## src/rtl/ttt_pkg.sv

```systemverilog
// Shared types and helpers for the TTT token datapath.
//   NEW_TOKEN_BITS : width of the signed good/bad deltas fed to the processor
//   WEIGHT_BITS    : width of the signed per-source weights
//   token_delta_t  : signed delta type
//   weight_t       : signed weight type
//   accum_state_t  : input accumulator FSM states
//   sat_to_delta() : clamps a signed sum into the token_delta_t range
package ttt_pkg;

  localparam int NEW_TOKEN_BITS = 4;
  localparam int WEIGHT_BITS    = 4;

  localparam int DELTA_MAX = (2 ** (NEW_TOKEN_BITS - 1)) - 1;
  localparam int DELTA_MIN = -(2 ** (NEW_TOKEN_BITS - 1));

  typedef logic signed [NEW_TOKEN_BITS-1:0] token_delta_t;
  typedef logic signed [WEIGHT_BITS-1:0]    weight_t;

  typedef enum logic [1:0] {
    ACC_IDLE,
    ACC_SCAN,
    ACC_DONE
  } accum_state_t;

  function automatic token_delta_t sat_to_delta(input int v);
    token_delta_t r;
    if (v > DELTA_MAX)      r = token_delta_t'(DELTA_MAX);
    else if (v < DELTA_MIN) r = token_delta_t'(DELTA_MIN);
    else                    r = token_delta_t'(v);
    return r;
  endfunction

endpackage

```

## src/rtl/ttt_weight_bank.sv

```systemverilog
// Per-source good/bad weight register file.
//   i_clock, i_reset      : clock, synchronous active-high reset (all weights -> 0)
//   i_we/i_addr/i_sel/i_data : write port (sel 0 = good, 1 = bad); visible next cycle
//   i_scan_idx            : scan read index
//   o_scan_good/o_scan_bad: stored weights at i_scan_idx (combinational)
//   o_rd_data             : registered readback of [i_addr][i_sel]; old value on a
//                           simultaneous write
module ttt_weight_bank
  import ttt_pkg::*;
#(
  parameter int NUM_INPUTS = 8,
  parameter int INDEX_BITS = $clog2(NUM_INPUTS)
) (
  input  logic                  i_clock,
  input  logic                  i_reset,
  input  logic                  i_we,
  input  logic [INDEX_BITS-1:0] i_addr,
  input  logic                  i_sel,
  input  weight_t               i_data,
  input  logic [INDEX_BITS-1:0] i_scan_idx,
  output weight_t               o_scan_good,
  output weight_t               o_scan_bad,
  output weight_t               o_rd_data
);

  weight_t r_good [NUM_INPUTS];
  weight_t r_bad  [NUM_INPUTS];
  weight_t r_rd_data;

  always_ff @(posedge i_clock) begin
    if (i_reset) begin
      for (int unsigned i = 0; i < NUM_INPUTS; i++) begin
        r_good[i] <= '0;
        r_bad[i]  <= '0;
      end
      r_rd_data <= '0;
    end else begin
      if (i_we && !i_sel) r_good[i_addr] <= i_data;
      if (i_we &&  i_sel) r_bad[i_addr]  <= i_data;
      r_rd_data <= i_sel ? r_bad[i_addr] : r_good[i_addr];
    end
  end

  assign o_scan_good = r_good[i_scan_idx];
  assign o_scan_bad  = r_bad[i_scan_idx];
  assign o_rd_data   = r_rd_data;

endmodule

```

## src/rtl/ttt_input_accumulator.sv

```systemverilog
// Latches per-source token start/stop events and, once per time step, scans all
// sources summing event * weight into saturated good/bad deltas.
//   clock, reset                 : clock, synchronous active-high reset
//   start_in, stop_in            : per-source event pulses (latched until scanned)
//   step_start                   : begin a scan (ignored while busy)
//   weight_we/addr/sel/data_in   : weight write port; weight_data_out is the
//                                  registered readback of [weight_addr][weight_sel]
//   busy                         : scan or output update in progress
//   good_tokens_out/bad_tokens_out : saturated deltas, held until next step
//   deltas_valid                 : one-cycle pulse when the deltas update
module ttt_input_accumulator
  import ttt_pkg::*;
#(
  parameter int NUM_INPUTS = 8,
  parameter int INDEX_BITS = $clog2(NUM_INPUTS)
) (
  input  logic                  clock,
  input  logic                  reset,
  input  logic [NUM_INPUTS-1:0] start_in,
  input  logic [NUM_INPUTS-1:0] stop_in,
  input  logic                  step_start,
  input  logic                  weight_we,
  input  logic [INDEX_BITS-1:0] weight_addr,
  input  logic                  weight_sel,
  input  weight_t               weight_data_in,
  output weight_t               weight_data_out,
  output logic                  busy,
  output token_delta_t          good_tokens_out,
  output token_delta_t          bad_tokens_out,
  output logic                  deltas_valid
);

  localparam int ACC_BITS = WEIGHT_BITS + INDEX_BITS + 1;
  typedef logic signed [ACC_BITS-1:0] acc_t;

  accum_state_t          r_state, w_state_nxt;
  logic [INDEX_BITS-1:0] r_idx;
  logic [NUM_INPUTS-1:0] r_pend_start, r_pend_stop;
  acc_t                  r_acc_good, r_acc_bad;
  token_delta_t          r_good_out, r_bad_out;

  weight_t               w_scan_good, w_scan_bad;
  acc_t                  w_good_ext, w_bad_ext;
  acc_t                  w_acc_good_nxt, w_acc_bad_nxt;
  logic                  w_net_pos, w_net_neg, w_last;
  logic [NUM_INPUTS-1:0] w_clr;

  ttt_weight_bank #(
    .NUM_INPUTS (NUM_INPUTS),
    .INDEX_BITS (INDEX_BITS)
  ) u_bank (
    .i_clock     (clock),
    .i_reset     (reset),
    .i_we        (weight_we),
    .i_addr      (weight_addr),
    .i_sel       (weight_sel),
    .i_data      (weight_data_in),
    .i_scan_idx  (r_idx),
    .o_scan_good (w_scan_good),
    .o_scan_bad  (w_scan_bad),
    .o_rd_data   (weight_data_out)
  );

  // Start and stop both pending cancel out (net 0).
  assign w_net_pos = r_pend_start[r_idx] & ~r_pend_stop[r_idx];
  assign w_net_neg = r_pend_stop[r_idx]  & ~r_pend_start[r_idx];
  assign w_last    = (r_idx == INDEX_BITS'(NUM_INPUTS - 1));
  assign w_clr     = (r_state == ACC_SCAN) ? (NUM_INPUTS'(1) << r_idx) : '0;

  assign w_good_ext = {{(ACC_BITS-WEIGHT_BITS){w_scan_good[WEIGHT_BITS-1]}}, w_scan_good};
  assign w_bad_ext  = {{(ACC_BITS-WEIGHT_BITS){w_scan_bad[WEIGHT_BITS-1]}}, w_scan_bad};

  always_comb begin
    w_acc_good_nxt = r_acc_good;
    w_acc_bad_nxt  = r_acc_bad;
    if (w_net_pos) begin
      w_acc_good_nxt = r_acc_good + w_good_ext;
      w_acc_bad_nxt  = r_acc_bad  + w_bad_ext;
    end else if (w_net_neg) begin
      w_acc_good_nxt = r_acc_good - w_good_ext;
      w_acc_bad_nxt  = r_acc_bad  - w_bad_ext;
    end
  end

  always_ff @(posedge clock) begin
    if (reset) r_state <= ACC_IDLE;
    else       r_state <= w_state_nxt;
  end

  always_comb begin
    w_state_nxt  = r_state;
    busy         = 1'b0;
    deltas_valid = 1'b0;
    case (r_state)
      ACC_IDLE: if (step_start) w_state_nxt = ACC_SCAN;
      ACC_SCAN: begin
        busy = 1'b1;
        if (w_last) w_state_nxt = ACC_DONE;
      end
      ACC_DONE: begin
        busy         = 1'b1;
        deltas_valid = 1'b1;
        w_state_nxt  = ACC_IDLE;
      end
      default: w_state_nxt = ACC_IDLE;
    endcase
  end

  always_ff @(posedge clock) begin
    if (reset) begin
      r_idx        <= '0;
      r_pend_start <= '0;
      r_pend_stop  <= '0;
      r_acc_good   <= '0;
      r_acc_bad    <= '0;
      r_good_out   <= '0;
      r_bad_out    <= '0;
    end else begin
      // Clearing the scanned bit loses to a new event arriving in the same cycle.
      r_pend_start <= (r_pend_start & ~w_clr) | start_in;
      r_pend_stop  <= (r_pend_stop  & ~w_clr) | stop_in;
      case (r_state)
        ACC_IDLE: if (step_start) begin
          r_idx      <= '0;
          r_acc_good <= '0;
          r_acc_bad  <= '0;
        end
        ACC_SCAN: begin
          r_acc_good <= w_acc_good_nxt;
          r_acc_bad  <= w_acc_bad_nxt;
          r_idx      <= r_idx + INDEX_BITS'(1);
          // Outputs load on the edge into DONE so they are already stable while
          // deltas_valid is high.
          if (w_last) begin
            r_good_out <= sat_to_delta(int'(w_acc_good_nxt));
            r_bad_out  <= sat_to_delta(int'(w_acc_bad_nxt));
          end
        end
        default: ;
      endcase
    end
  end

  assign good_tokens_out = r_good_out;
  assign bad_tokens_out  = r_bad_out;

endmodule

```

## config.mk

```make
export PLATFORM = asap7
export DESIGN_NAME = ttt_input_accumulator
export DESIGN_NICKNAME = d
export VERILOG_FILES = /design/src/rtl/ttt_pkg.sv /design/src/rtl/ttt_weight_bank.sv /design/src/rtl/ttt_input_accumulator.sv
export SDC_FILE = /design/constraint.sdc
export NUM_CORES = 1
export LEC_CHECK = 0
export BUFFER_PORTS_ARGS = -buffer_cell BUFx2_ASAP7_75t_R
export CELL_PAD_IN_SITES_DETAIL_PLACEMENT = 1
export CELL_PAD_IN_SITES_GLOBAL_PLACEMENT = 1
export CORE_ASPECT_RATIO = 1.5
export CORE_UTILIZATION = 50
export CORNER = BC
export DETAILED_ROUTE_END_ITERATION = 6
export GPL_ROUTABILITY_DRIVEN = 0
export GPL_TIMING_DRIVEN = 0
export PLACE_DENSITY_LB_ADDON = 0.1
export SETUP_SLACK_MARGIN = 15.0
export SLEW_MARGIN = 20
export SYNTH_ARGS = -nofsm -noshare
export SYNTH_HDL_FRONTEND = slang
export SYNTH_SLANG_ARGS = --single-unit
```

## constraint.sdc

```tcl
# times in ps, capacitances in fF
create_clock -name clock -period 560 [get_ports clock]
set_input_delay 0 -clock clock [delete_from_list [all_inputs] [get_ports clock]]
set_output_delay 0 -clock clock [all_outputs]
set_load 0.5 [all_outputs]
```

# Yosys cells after proc, flatten, opt, wreduce, memory -nomap -nowiden
# Memory sizes are Yosys's and may differ from the RTL's. A register that Yosys moved wholly into a read port is not among the register bits.
# Index checks and enable logic that the tools add are counted.
[word_totals] inputBits=28 mem_count=2 ram_bits=64 elab_cells=89 reg_bits=49 out_inout_bits=14
[op_classes] reduce_logical=11 magnitude_cmp=5 muxes=42 n_addsub=5 n_shift=1 eq_ne=5 bitwise_logic=9
[mem_list] name="u_bank.r_bad" words=8 width=4 rd=2 rd_ports_with_merged_regs=1 write_ports=8 line_no="ttt_weight_bank.sv:27" rtl="weight_t r_bad [NUM_INPUTS];"
[mem_list] name="u_bank.r_good" words=8 width=4 rd=2 rd_ports_with_merged_regs=1 write_ports=8 line_no="ttt_weight_bank.sv:26" rtl="weight_t r_good [NUM_INPUTS];"
[ops] operator="$mux 8" n=6
[ops] operator="$pmux 8 s2" n=2
[ops] operator="$mux 4" n=7
[ops] operator="$mux 3" n=7
[ops] operator="$add 8x4->8" n=2
[ops] operator="$and 8x8->8" n=2
[ops] operator="$gt 8x4->1 const B" n=2
[ops] operator="$lt 8x4->1 const B" n=2
[ops] operator="$or 8x8->8" n=2
[ops] operator="$sub 8x4->8" n=2
[ops] operator="$mux 1" n=14
[ops] operator="$not 8->8" n=1
[ops] operator="$reduce_or 4->1" n=2
[ops] operator="$shl 1x3->8 const A" n=1
[ops] operator="$bmux 1 s3" n=2
[ops] operator="$pmux 3 s2" n=1
[ops] operator="$reduce_and 2->1" n=3
[ops] operator="$lt 3x4->1 const B" n=1
[ops] operator="$mux 2" n=2
[ops] operator="$ne 2x2->1 const B" n=2
[ops] operator="$pmux 2 s2" n=1
[ops] operator="$add 3x1->3 const B" n=1
[ops] operator="$eq 3x3->1 const B" n=1
[ops] operator="$and 1x1->1" n=2
[ops] operator="other kinds (8)" n=10

# Logic depth before layout (Yosys ltp)
# Gate-level depths: netlist (run 1).
[logic_depth] ltp_word=9 ltp_mapped=18 ltp_nobuf=15

# Cells and area by module
# From an unflattened synthesis (run 1), not the netlist that was laid out.
[unflattened] cells_unflattened=874 hier_area_um2=108.665
[modules_own_cells] mod="ttt_weight_bank" seq_area_each_um2=19.829 instances=1 cells_each=492 area_each_um2=61.090
[modules_own_cells] mod="ttt_input_accumulator" seq_area_each_um2=13.122 instances=1 cells_each=382 area_each_um2=47.575

# Least setup slack after synthesis (run 1)
# No wires, ideal clock.
[synth_timing] path_type="flip-flop to flip-flop" startpoint="register (tool-made name)" endpoint="register r_good_out[0], in the netlist good_tokens_out[0]" period_less_slack_ps=418.0 arrival_time_ps=409.6 setup_time_ps=8.4 required_ps=551.6 stages_incl_launch_ff=19 setup_slack_ps=142.0 path_cell_list="DFFHQNx1 > BUFx6f > BUFx12f > BUFx3 > NAND2x1 > OA211x2 > AOI211x1 > NOR2x1 > AND2x2 > FAx1 > FAx1 > AND2x2 > OA211x2 > OA21x2 > OA21x2 > OR4x1 > AO21x1 > OA31x2 > OA31x2"
[synth_lines] element="to (signal assigned)" line_no="ttt_input_accumulator.sv:135" rtl="r_good_out <= sat_to_delta(int'(w_acc_good_nxt));"
[synth_lines] element="to (decl)" line_no="ttt_input_accumulator.sv:40" rtl="token_delta_t r_good_out, r_bad_out;"

==> flow_summary.json, run 1 <==
{
  "critPathBufInv": 3,
  "fp.dieH_um": 21.1,
  "wl_um": 3470,
  "h-tree-depth": 4,
  "synth_fa_ha_area_share_pct": 1.01,
  "fmax_ghz": 2.18,
  "ys.flop_type": "DFFHQNx1",
  "cp_max_fo": 10,
  "dieArea_um2": 310,
  "critPathSlowestCell": "FAx1",
  "yosysMostFrequentCell": "INVx1",
  "rsz0062_at_grt": "no",
  "start_util_pct": 50.6,
  "arrival_ps": 517,
  "drive_above_1_share_pct": 42.6,
  "final_antenna_net_count": 0,
  "cpLargestDelayFamily": "compound AO/OA/AOI/OAI gates",
  "row_count": 70,
  "hold_buffers": 120,
  "drt_iter0_drc": 208,
  "grt_max_degree": 17,
  "p_switching_mw": 0.293,
  "synth_largest_area_cell": "DFFHQNx1",
  "io_buffers": 37,
  "yosysUniqueCellTypes": 41,
  "vias": 10200,
  "avgSynthCellArea_um2": 0.121,
  "p_clk_share_pct": 44.3,
  "num_antenna_cells": 0,
  "synth_nets": 1040,
  "cts_tree": "done",
  "wl_m3_um": 2080,
  "hold_class": "input pin to register",
  "clk_pin_slew_ps": 11,
  "cts_buffer_depth": 2,
  "skew_ps": 5.78,
  "p_sw_share_pct": 28.5,
  "clkSinkCount": 116,
  "synth_seq_cells": 116,
  "cap_violations": 0,
  "cp_cell_sequence": "BUFx6f, BUFx12f, BUFx3, NAND2x1, OA211x2, AOI211x1, NOR2x1, AND2x2, FAx1, FAx1, AND2x2, OA211x2, OA21x2, OA21x2, OR4x1, AO21x1, OA31x2, OA31x2",
  "seq_power_share_pct": 32.6,
  "finalCritPeriodShare_pct": 81.9,
  "clk_latency_ps": 66,
  "dr_wl_m4_um": 155,
  "vdd_drop_max_mv": 3.26,
  "clk_root_buffer_cell": "BUFx4",
  "synthSimpleGateAreaFrac_pct": 24.7,
  "ctsResizeCount": 0,
  "ios": 42,
  "drt-wirelength-per-cell_um": 2.60,
  "cts_setup_buffers": 0,
  "path_class": "register to register",
  "synth.area.top_cells": "DFFHQNx1 (28%), OA21x2 (7.4%), AO21x1 (5.3%), OA211x2 (5.1%), NAND2x1 (4.6%)",
  "cts_buffers": 17,
  "synthCells": 1006,
  "grt_usage_pct": 13.7,
  "syn-cell-area_um2": 121,
  "hold_viol_final": 0,
  "p_per_area_nw_per_um2": 7200,
  "grt_pass1_wl_um": 5270,
  "report.final.slew_viol_count": 0,
  "grt_pass1_vias": 9857,
  "core_um2": 240,
  "status": "completed",
  "async_reset_ff_share_pct": 0,
  "utilization_pct": 59.7,
  "worst_pin_slew_ps": 93.1,
  "drc": 0,
  "leakagePower_nw": 96.7,
  "synth_top_area_share_pct": 27.9,
  "dpl.hpwl_um": 2410,
  "critical-path-max-stage-delay_ps": 46,
  "grt.overflow.total": 0,
  "power.internal_mw": 0.737,
  "synthXorXnorAreaFrac_pct": 1.20,
  "filler_cell_count": 1854,
  "max_slew_margin_pct": 70.9,
  "nets": 1216,
  "yosysSeqAreaShare_pct": 27.9,
  "finalCriticalPeriod_ps": 459,
  "cp-end-kind": "register",
  "via_per_inst": 7.61,
  "setup_viol": 0,
  "power_frac_comb_pct": 23.1,
  "yosysWarnings": 1,
  "required_ps": 618,
  "area_delta_synth_final_pct": 18.1,
  "start_kind": "register",
  "setup_tns_ps": 0,
  "wl_m2_um": 1150,
  "synth-compound-area-share_pct": 36.1,
  "drtPass1Iterations": 4,
  "chipWidth_um": 14.7,
  "synth_comb_area_leader": "compound AO/OA/AOI/OAI gates",
  "synth_common_cells": "INVx1 (121), DFFHQNx1 (116), OA21x2 (88), AO21x1 (74), NAND2x1 (64)"
}
## tightest hold or removal path: cells and delay by family
family / cells / cell delay [ps]
buffers and inverters: 3 / 48
AO/OA/AOI/OAI: 2 / 30
## worst paths after layout
path | from | end | slack, ps | cells after the start
min | weight_we | u_bank.r_bad[6][3] | 3 | 5
min reg2reg | u_bank.r_good[6][1] | u_bank.r_good[6][1] | 47 | 2
max | register | good_tokens_out[2] | 101 | 18
max reg2reg | register | good_tokens_out[2] | 101 | 18
## cell usage in the layout (no fill, tap or decap), types with 4 or more instances in the layout
master,count
INVx1,121
OAI21x1,31
OA211x2,53
NOR3x1,12
OR3x1,60
AO22x1,11
AND4x1,12
BUFx24,4
OA21x2,88
BUFx10,16
AOI211x1,15
AO32x1,20
AO211x2,4
OA33x2,5
BUFx2,221
DFFHQNx1,116
AND3x1,24
AND2x2,48
XNOR2x2,8
AO31x2,6
NAND2x1,64
AO21x1,74
OA31x2,11
AO221x1,7
OR2x2,21
OR5x1,6
NOR2x1,55
OR4x1,10
OAI22x1,27
NAND3x1,4
AOI21x1,4
FAx1,6
## layout make-up
class | instances | area [um^2] | share of cell area (%)
Inverter | 121 | 5.29 | 3.70
Buffer | 70 | 5.74 | 4.01
Clock buffer | 26 | 5.85 | 4.08
Tap cell | 140 | 4.08 | 2.85
Timing Repair Buffer | 157 | 11.4 | 7.99
Clock inverter | 6 | 0.525 | 0.367
Sequential cell | 116 | 33.8 | 23.6
Multi-Input combinational cell | 699 | 76.4 | 53.4
## flip-flops by register name (all words and copies together), names as in the netlist, named ones only
name / count
r_acc_good: 8
r_acc_bad: 8
r_idx: 3
u_bank.o_rd_data: 4
bad_tokens_out: 4
r_state: 2
good_tokens_out: 4
r_pend_start: 8
u_bank.r_bad: 32
u_bank.r_good: 32
r_pend_stop: 8
## logic make-up after synthesis
kind of cell	Yosys count
adders and majority gates	6
buffers and inverters	191
and+or+nand+nor	320
AOI/OAI and AO/OA	364
xor gates and xnor gates	9
DFF	116
## power by group through the flow
stage | sequential (mW) | combinational, mW | clock (mW)
detailed placement | 0.344 | 0.215 | 0
global placement | 0.344 | 0.214 | 0
floorplan | 0.343 | 0.186 | 0
finish | 0.335 | 0.238 | 0.457
global route | 0.336 | 0.246 | 0.467
CTS | 0.335 | 0.234 | 0.455
## routing by layer
layer	global-route usage (%)	up-vias	part of all wire, %
M7	0	-	0
M6	0	0	0
M5	2.98	0	2.4
M4	2.38	69	4.5
M3	34.7	413	60
M2	25.1	5759	33
M1	-	3923	-
## per-stage QoR
stage               total power [mW]  cell area [um^2]  setup WS (ps)  hold WS [ps]  cells
floorplan                      0.529               121            142          3.58   1006
global route                    1.05               143           89.8         0.906   1335
CTS                             1.02               143            109          1.53   1335
detailed placement             0.560               128            109          17.3   1183
global placement               0.558               128            111          17.1   1183
finish                          1.03               143            101          2.65   1335
Power figures use the tool's default switching activity.
==> run 2: changes to the inputs <==
ABC_AREA = 1   (was default)
CORE_UTILIZATION = 49   (was 50)
clock period = 460 ps   (was 560 ps; I/O delays follow)
==> flow_summary.json, run 2 <==
{
  "multi_input_area_um2": 73.0,
  "holdPathStages": 5,
  "grt_pass1_wl_um": 5060,
  "regArea_um2": 33.8,
  "io_buffers": 40,
  "busiest_layer": "M3",
  "grtUsagem3_pct": 33.9,
  "r2r_slack_ps": 42,
  "finalCritPeriodShare_pct": 90.9,
  "cts_buffers": 17,
  "final_antenna_net_count": 0,
  "vias": 9528,
  "cts_buffer_depth": 2,
  "dieArea_um2": 311,
  "vdd_drop_max_mv": 3.10,
  "grt.overflow.total": 0,
  "drive_above_1_share_pct": 29.5,
  "top_regs": "u_bank.r_bad: 32 flops, u_bank.r_good: 32 flops",
  "fp.dieH_um": 21.1,
  "setup_tns_ps": 0,
  "finalCriticalPeriod_ps": 418,
  "filler_cell_count": 1892,
  "clk_latency_ps": 63,
  "async_reset_ff_share_pct": 0,
  "wl_um": 3320,
  "clk_root_buffer_cell": "BUFx4",
  "ctsResizeCount": 0,
  "worstHoldStart": "weight_we",
  "layout_common_cells": "BUFx2 (192), INVx1 (152), AOI21x1 (137)",
  "skew_ps": 4.38,
  "h-tree-depth": 4,
  "core_um2": 240,
  "cp_max_fo": 10,
  "grt_pass1_vias": 9217,
  "synth_largest_area_cell": "DFFHQNx1",
  "leakagePower_nw": 92.3,
  "status": "completed",
  "area_delta_synth_final_pct": 18.6,
  "clk_pin_slew_ps": 12,
  "path_class": "register to register",
  "hold_class": "input pin to register",
  "cp-end-kind": "register",
  "p_per_area_nw_per_um2": 8890,
  "rsz0062_at_grt": "no",
  "synthCells": 1002,
  "use_m2_pct": 23.3,
  "chipWidth_um": 14.7,
  "drt_iter0_drc": 185,
  "ios": 42,
  "start_kind": "register",
  "report.final.slew_viol_count": 0,
  "setup_viol": 0,
  "grt_max_degree": 17,
  "start_util_pct": 49.8,
  "grt_usage_pct": 13.2,
  "hold_viol_final": 0,
  "reg2reg_to": "good_tokens_out[2]",
  "avgSynthCellArea_um2": 0.119,
  "cts_setup_buffers": 0,
  "synth_common_cells": "INVx1 (152), AOI21x1 (137), DFFHQNx1 (116), OAI21x1 (84), NAND2x1 (80)",
  "yosysMostFrequentCell": "INVx1",
  "hold_end": "u_bank.r_good[7][2]",
  "dpl.hpwl_um": 2440,
  "yosysSeqAreaShare_pct": 28.3,
  "yosysWarnings": 1,
  "layout_commonest_cell": "BUFx2",
  "clkSinkCount": 116,
  "yosysUniqueCellTypes": 35,
  "via_per_inst": 7.19,
  "synth_top_area_share_pct": 28.3,
  "reg2reg_depth": 20,
  "worst_pin_slew_ps": 76.8,
  "p_total_mw": 1.26,
  "synth.area.top_cells": "DFFHQNx1 (28%), AOI21x1 (13%), OAI21x1 (8.2%), AO32x1 (6.5%), NAND2x1 (5.9%)",
  "drtPass1Iterations": 4,
  "max_slew_margin_pct": 76.0,
  "required_ps": 512,
  "arrival_ps": 470,
  "num_antenna_cells": 0,
  "nets": 1206,
  "synth_seq_cells": 116,
  "row_count": 70,
  "drc": 0,
  "syn-cell-area_um2": 119,
  "cap_violations": 0,
  "drt-wirelength-per-cell_um": 2.51,
  "use_m4_pct": 2.14,
  "ys.flop_type": "DFFHQNx1",
  "synth_nets": 1036,
  "cts_tree": "done",
  "fmax_ghz": 2.39
}
## run 2: cell types whose count changed in the layout (fill, tap and decap cells not counted), moves of 46 or more
cell and change:
OA211x2 -53, OA21x2 -60, OAI21x1 +53, AO32x1 +46, OR3x1 -60, AOI21x1 +133
## run 2: kinds of logic after synthesis
group / Yosys count / synth area share [%]
adders and majority gates: 6 / 1.03
buffers and inverters: 218 / 10.5
AOI/OAI and AO/OA: 389 / 37.5
and+or+nand+nor: 258 / 20.6
DFF: 116 / 28.3
xor gates and xnor gates: 15 / 2.02
## run 2: per-stage QoR
step	area, um^2	util, %	hold WS (ps)	worst slack, ps	instances
floorplan	119	-	5.14	71.6	1002
global placement	126	52.7	16.8	37.0	1182
detailed placement	126	52.7	16.9	35.5	1182
CTS	142	59.0	3.77	35.1	1325
global route	142	59.0	5.12	20.4	1325
finish	142	59.0	7.55	42.0	1325
## run 2: what timing repair did
item                                   CTS  global route
setup endpoints to repair                0             1
endpoints found under the hold margin   91             0
hold buffers                           111             0
## run 2: power by group
| part | total [mW] | switching, mW | internal [mW] |
|---|---|---|---|
| combinational | 0.243 | 0.153 | 0.0904 |
| sequential | 0.403 | 0.00999 | 0.393 |
| clock | 0.612 | 0.186 | 0.426 |
## run 2: worst max-delay path by stage
stage / end
after floorplan: good_tokens_out[2]
after global placement: good_tokens_out[2]
after detailed placement: good_tokens_out[2]
after CTS: good_tokens_out[2]
after global routing: good_tokens_out[2]
final: good_tokens_out[2]
## run 2: cell type report
type | count | area share (%)
Multi-Input combinational cell | 668 | 51.6
Sequential cell | 116 | 23.9
Timing Repair Buffer | 151 | 7.78
Inverter | 161 | 5.15
Clock buffer | 29 | 4.80
Buffer | 57 | 3.70
Tap cell | 140 | 2.88
Clock inverter | 3 | 0.216
## run 2: worst max-delay path, cell delays in order, from the launching register on
cell	delay (ps)
DFFHQNx1	42
BUFx12f	20
BUFx6f	18
BUFx4f	23
NOR2x1	14
INVx1	9
AOI21x1	10
OAI21x1	13
NAND2x1	18
AND2x2	18
FAx1	26
FAx1	39
INVx1	14
NAND3x1	15
AOI21x1	14
AOI21x1	14
OR2x2	17
AOI21x1	8
AOI21x1	29
AOI21x1	24
AOI21x1	12
## run 2: per-layer routing
metal	up-vias	routed length [um]
M1	3750	-
M2	5359	1070
M3	360	2040
M4	59	144
M5	0	75
M6	0	0
M7	-	0
==> run 3: changes to the inputs <==
==> constraint.sdc (replaced) <==
# times in ps, capacitances in fF
create_clock -name clock -period 460 [get_ports clock]
set_input_delay 23 -clock clock [delete_from_list [all_inputs] [get_ports clock]]
set_output_delay 23 -clock clock [all_outputs]
set_load 0.5 [all_outputs]
==> flow_summary.json, run 3 (synthesized netlist as in run 2, its figures left out) <==
{
  "status": "completed",
  "num_antenna_cells": 0,
  "drt-wirelength-per-cell_um": 2.45,
  "nets": 1152,
  "p_clk_share_pct": 49.1,
  "filler_cell_count": 1843,
  "max_slew_margin_pct": 76.5,
  "worst_pin_slew_ps": 75.2,
  "ios": 42,
  "top_regs": "u_bank.r_bad: 32 flops, u_bank.r_good: 32 flops",
  "cts_setup_buffers": 0,
  "drc": 0,
  "drive_above_1_share_pct": 26.1,
  "drt_iter0_drc": 177,
  "p_sw_share_pct": 27.6,
  "clk_latency_ps": 63,
  "vdd_drop_max_mv": 3.03,
  "multi_input_area_um2": 73.0,
  "clk_pin_slew_ps": 12,
  "dpl.hpwl_um": 2440,
  "grt_pass1_wl_um": 4770,
  "start_kind": "register",
  "grt_max_degree": 17,
  "start_util_pct": 49.8,
  "power_frac_comb_pct": 18.6,
  "reg2reg_depth": 20,
  "drtPass1Iterations": 4,
  "fmax_ghz": 2.38,
  "required_ps": 512,
  "power.internal_mw": 0.902,
  "r2r_slack_ps": 40,
  "io_buffers": 40,
  "seq_power_share_pct": 32.3,
  "vias": 9213,
  "setup_viol": 0,
  "cap_violations": 0,
  "wl_m2_um": 1010,
  "arrival_ps": 472,
  "leakagePower_nw": 89.8,
  "report.final.slew_viol_count": 0,
  "layout_commonest_cell": "INVx1",
  "p_switching_mw": 0.344,
  "final_antenna_net_count": 0,
  "cp-end-kind": "register",
  "fp.dieH_um": 21.1,
  "core_um2": 240,
  "hold_class": "input pin to register",
  "setup_tns_ps": 0,
  "grt_pass1_vias": 8868,
  "ctsResizeCount": 0,
  "h-tree-depth": 4,
  "finalCritPeriodShare_pct": 91.3,
  "regArea_um2": 33.8,
  "cts_tree": "done",
  "row_count": 70,
  "clk_root_buffer_cell": "BUFx4",
  "p_per_area_nw_per_um2": 9060,
  "area_delta_synth_final_pct": 15.3,
  "grt_usage_pct": 12.4,
  "setup_ws_ps": 40.1,
  "grt.overflow.total": 0,
  "rsz0062_at_grt": "no",
  "critical_path.endpoint": "good_tokens_out[2]",
  "path_class": "register to register",
  "dieArea_um2": 311,
  "utilization_pct": 57.4,
  "clkSinkCount": 116,
  "layout_common_cells": "INVx1 (152), BUFx2 (138), AOI21x1 (137)",
  "place_ws_ps": 35.5,
  "via_per_inst": 7.25,
  "finalCriticalPeriod_ps": 420,
  "cp_max_fo": 10,
  "chipWidth_um": 14.7,
  "cts_buffer_depth": 2,
  "wl_um": 3120,
  "cts_buffers": 17,
  "skew_ps": 4.21,
  "dr_wl_m4_um": 129,
  "wl_m3_um": 1900,
  "hold_viol_final": 0,
  "reg2reg_to": "good_tokens_out[2]"
}
==> run 3: worst max-delay path, stage by stage (launching register included) <==
cell,delay [ps]
DFFHQNx1,42
BUFx12f,20
BUFx6f,18
BUFx4f,23
NOR2x1,14
INVx1,9
AOI21x1,10
OAI21x1,13
NAND2x1,18
AND2x2,18
FAx1,26
FAx1,39
INVx1,14
NAND3x1,15
AOI21x1,14
AOI21x1,14
OR2x2,17
AOI21x1,8
AOI21x1,29
AOI21x1,24
AOI21x1,12
==> run 3: how the worst min path moves through the flow <==
stage | from | to | slack (ps) | depth (start not counted)
after floorplan | start_in[0] | r_pend_start[0] | 28 | 1
after global placement | stop_in[4] | r_pend_stop[4] | 40 | 2
after detailed placement | stop_in[3] | r_pend_stop[3] | 40 | 2
after CTS | weight_sel | u_bank.o_rd_data[2] | 4 | 4
after global routing | weight_sel | u_bank.o_rd_data[2] | 3 | 4
final | weight_sel | u_bank.o_rd_data[2] | 7 | 4
==> run 3: repair_timing <==
| item | in CTS | in global routing |
|---|---|---|
| endpoints found under the setup margin | 0 | 1 |
| hold endpoints to repair | 45 | 0 |
| hold buffers | 57 | 0 |
==> run 3: area by class of cell <==
cell class / count / area share (%)
multi-input cells: 668 / 53.0
flip-flops and latches: 116 / 24.6
inverters: 161 / 5.30
repair buffers: 97 / 5.14
clock buffers: 29 / 4.94
plain buffers: 57 / 3.80
well taps: 140 / 2.97
clock inverters: 3 / 0.223
==> run 3: routing by layer <==
layer,part of all wire (%),GRT usage [%],vias to the layer above
M3,61,31.4,330
M6,0,0,0
M7,0,0,-
M1,-,-,3642
M5,2.5,3.12,0
M2,32,21.9,5174
M4,4.1,2.12,67
==> run 3: metrics by stage <==
stage,cell area (um^2),hold slack (ps),std cells,total power [mW]
final,138,6.50,1271,1.25
after CTS,138,3.79,1271,1.24
after global placement,126,39.8,1182,0.632
after global routing,138,3.10,1271,1.27
after detailed placement,126,39.9,1182,0.633
after floorplan,119,28.1,1002,0.597
==> run 3: power by group through the flow <==
stage / sequential, mW / clock, mW / combinational, mW
finish: 0.403 / 0.612 / 0.231
global route: 0.403 / 0.624 / 0.240
CTS: 0.403 / 0.610 / 0.231
detailed placement: 0.414 / 0 / 0.219
global placement: 0.414 / 0 / 0.217
floorplan: 0.413 / 0 / 0.184
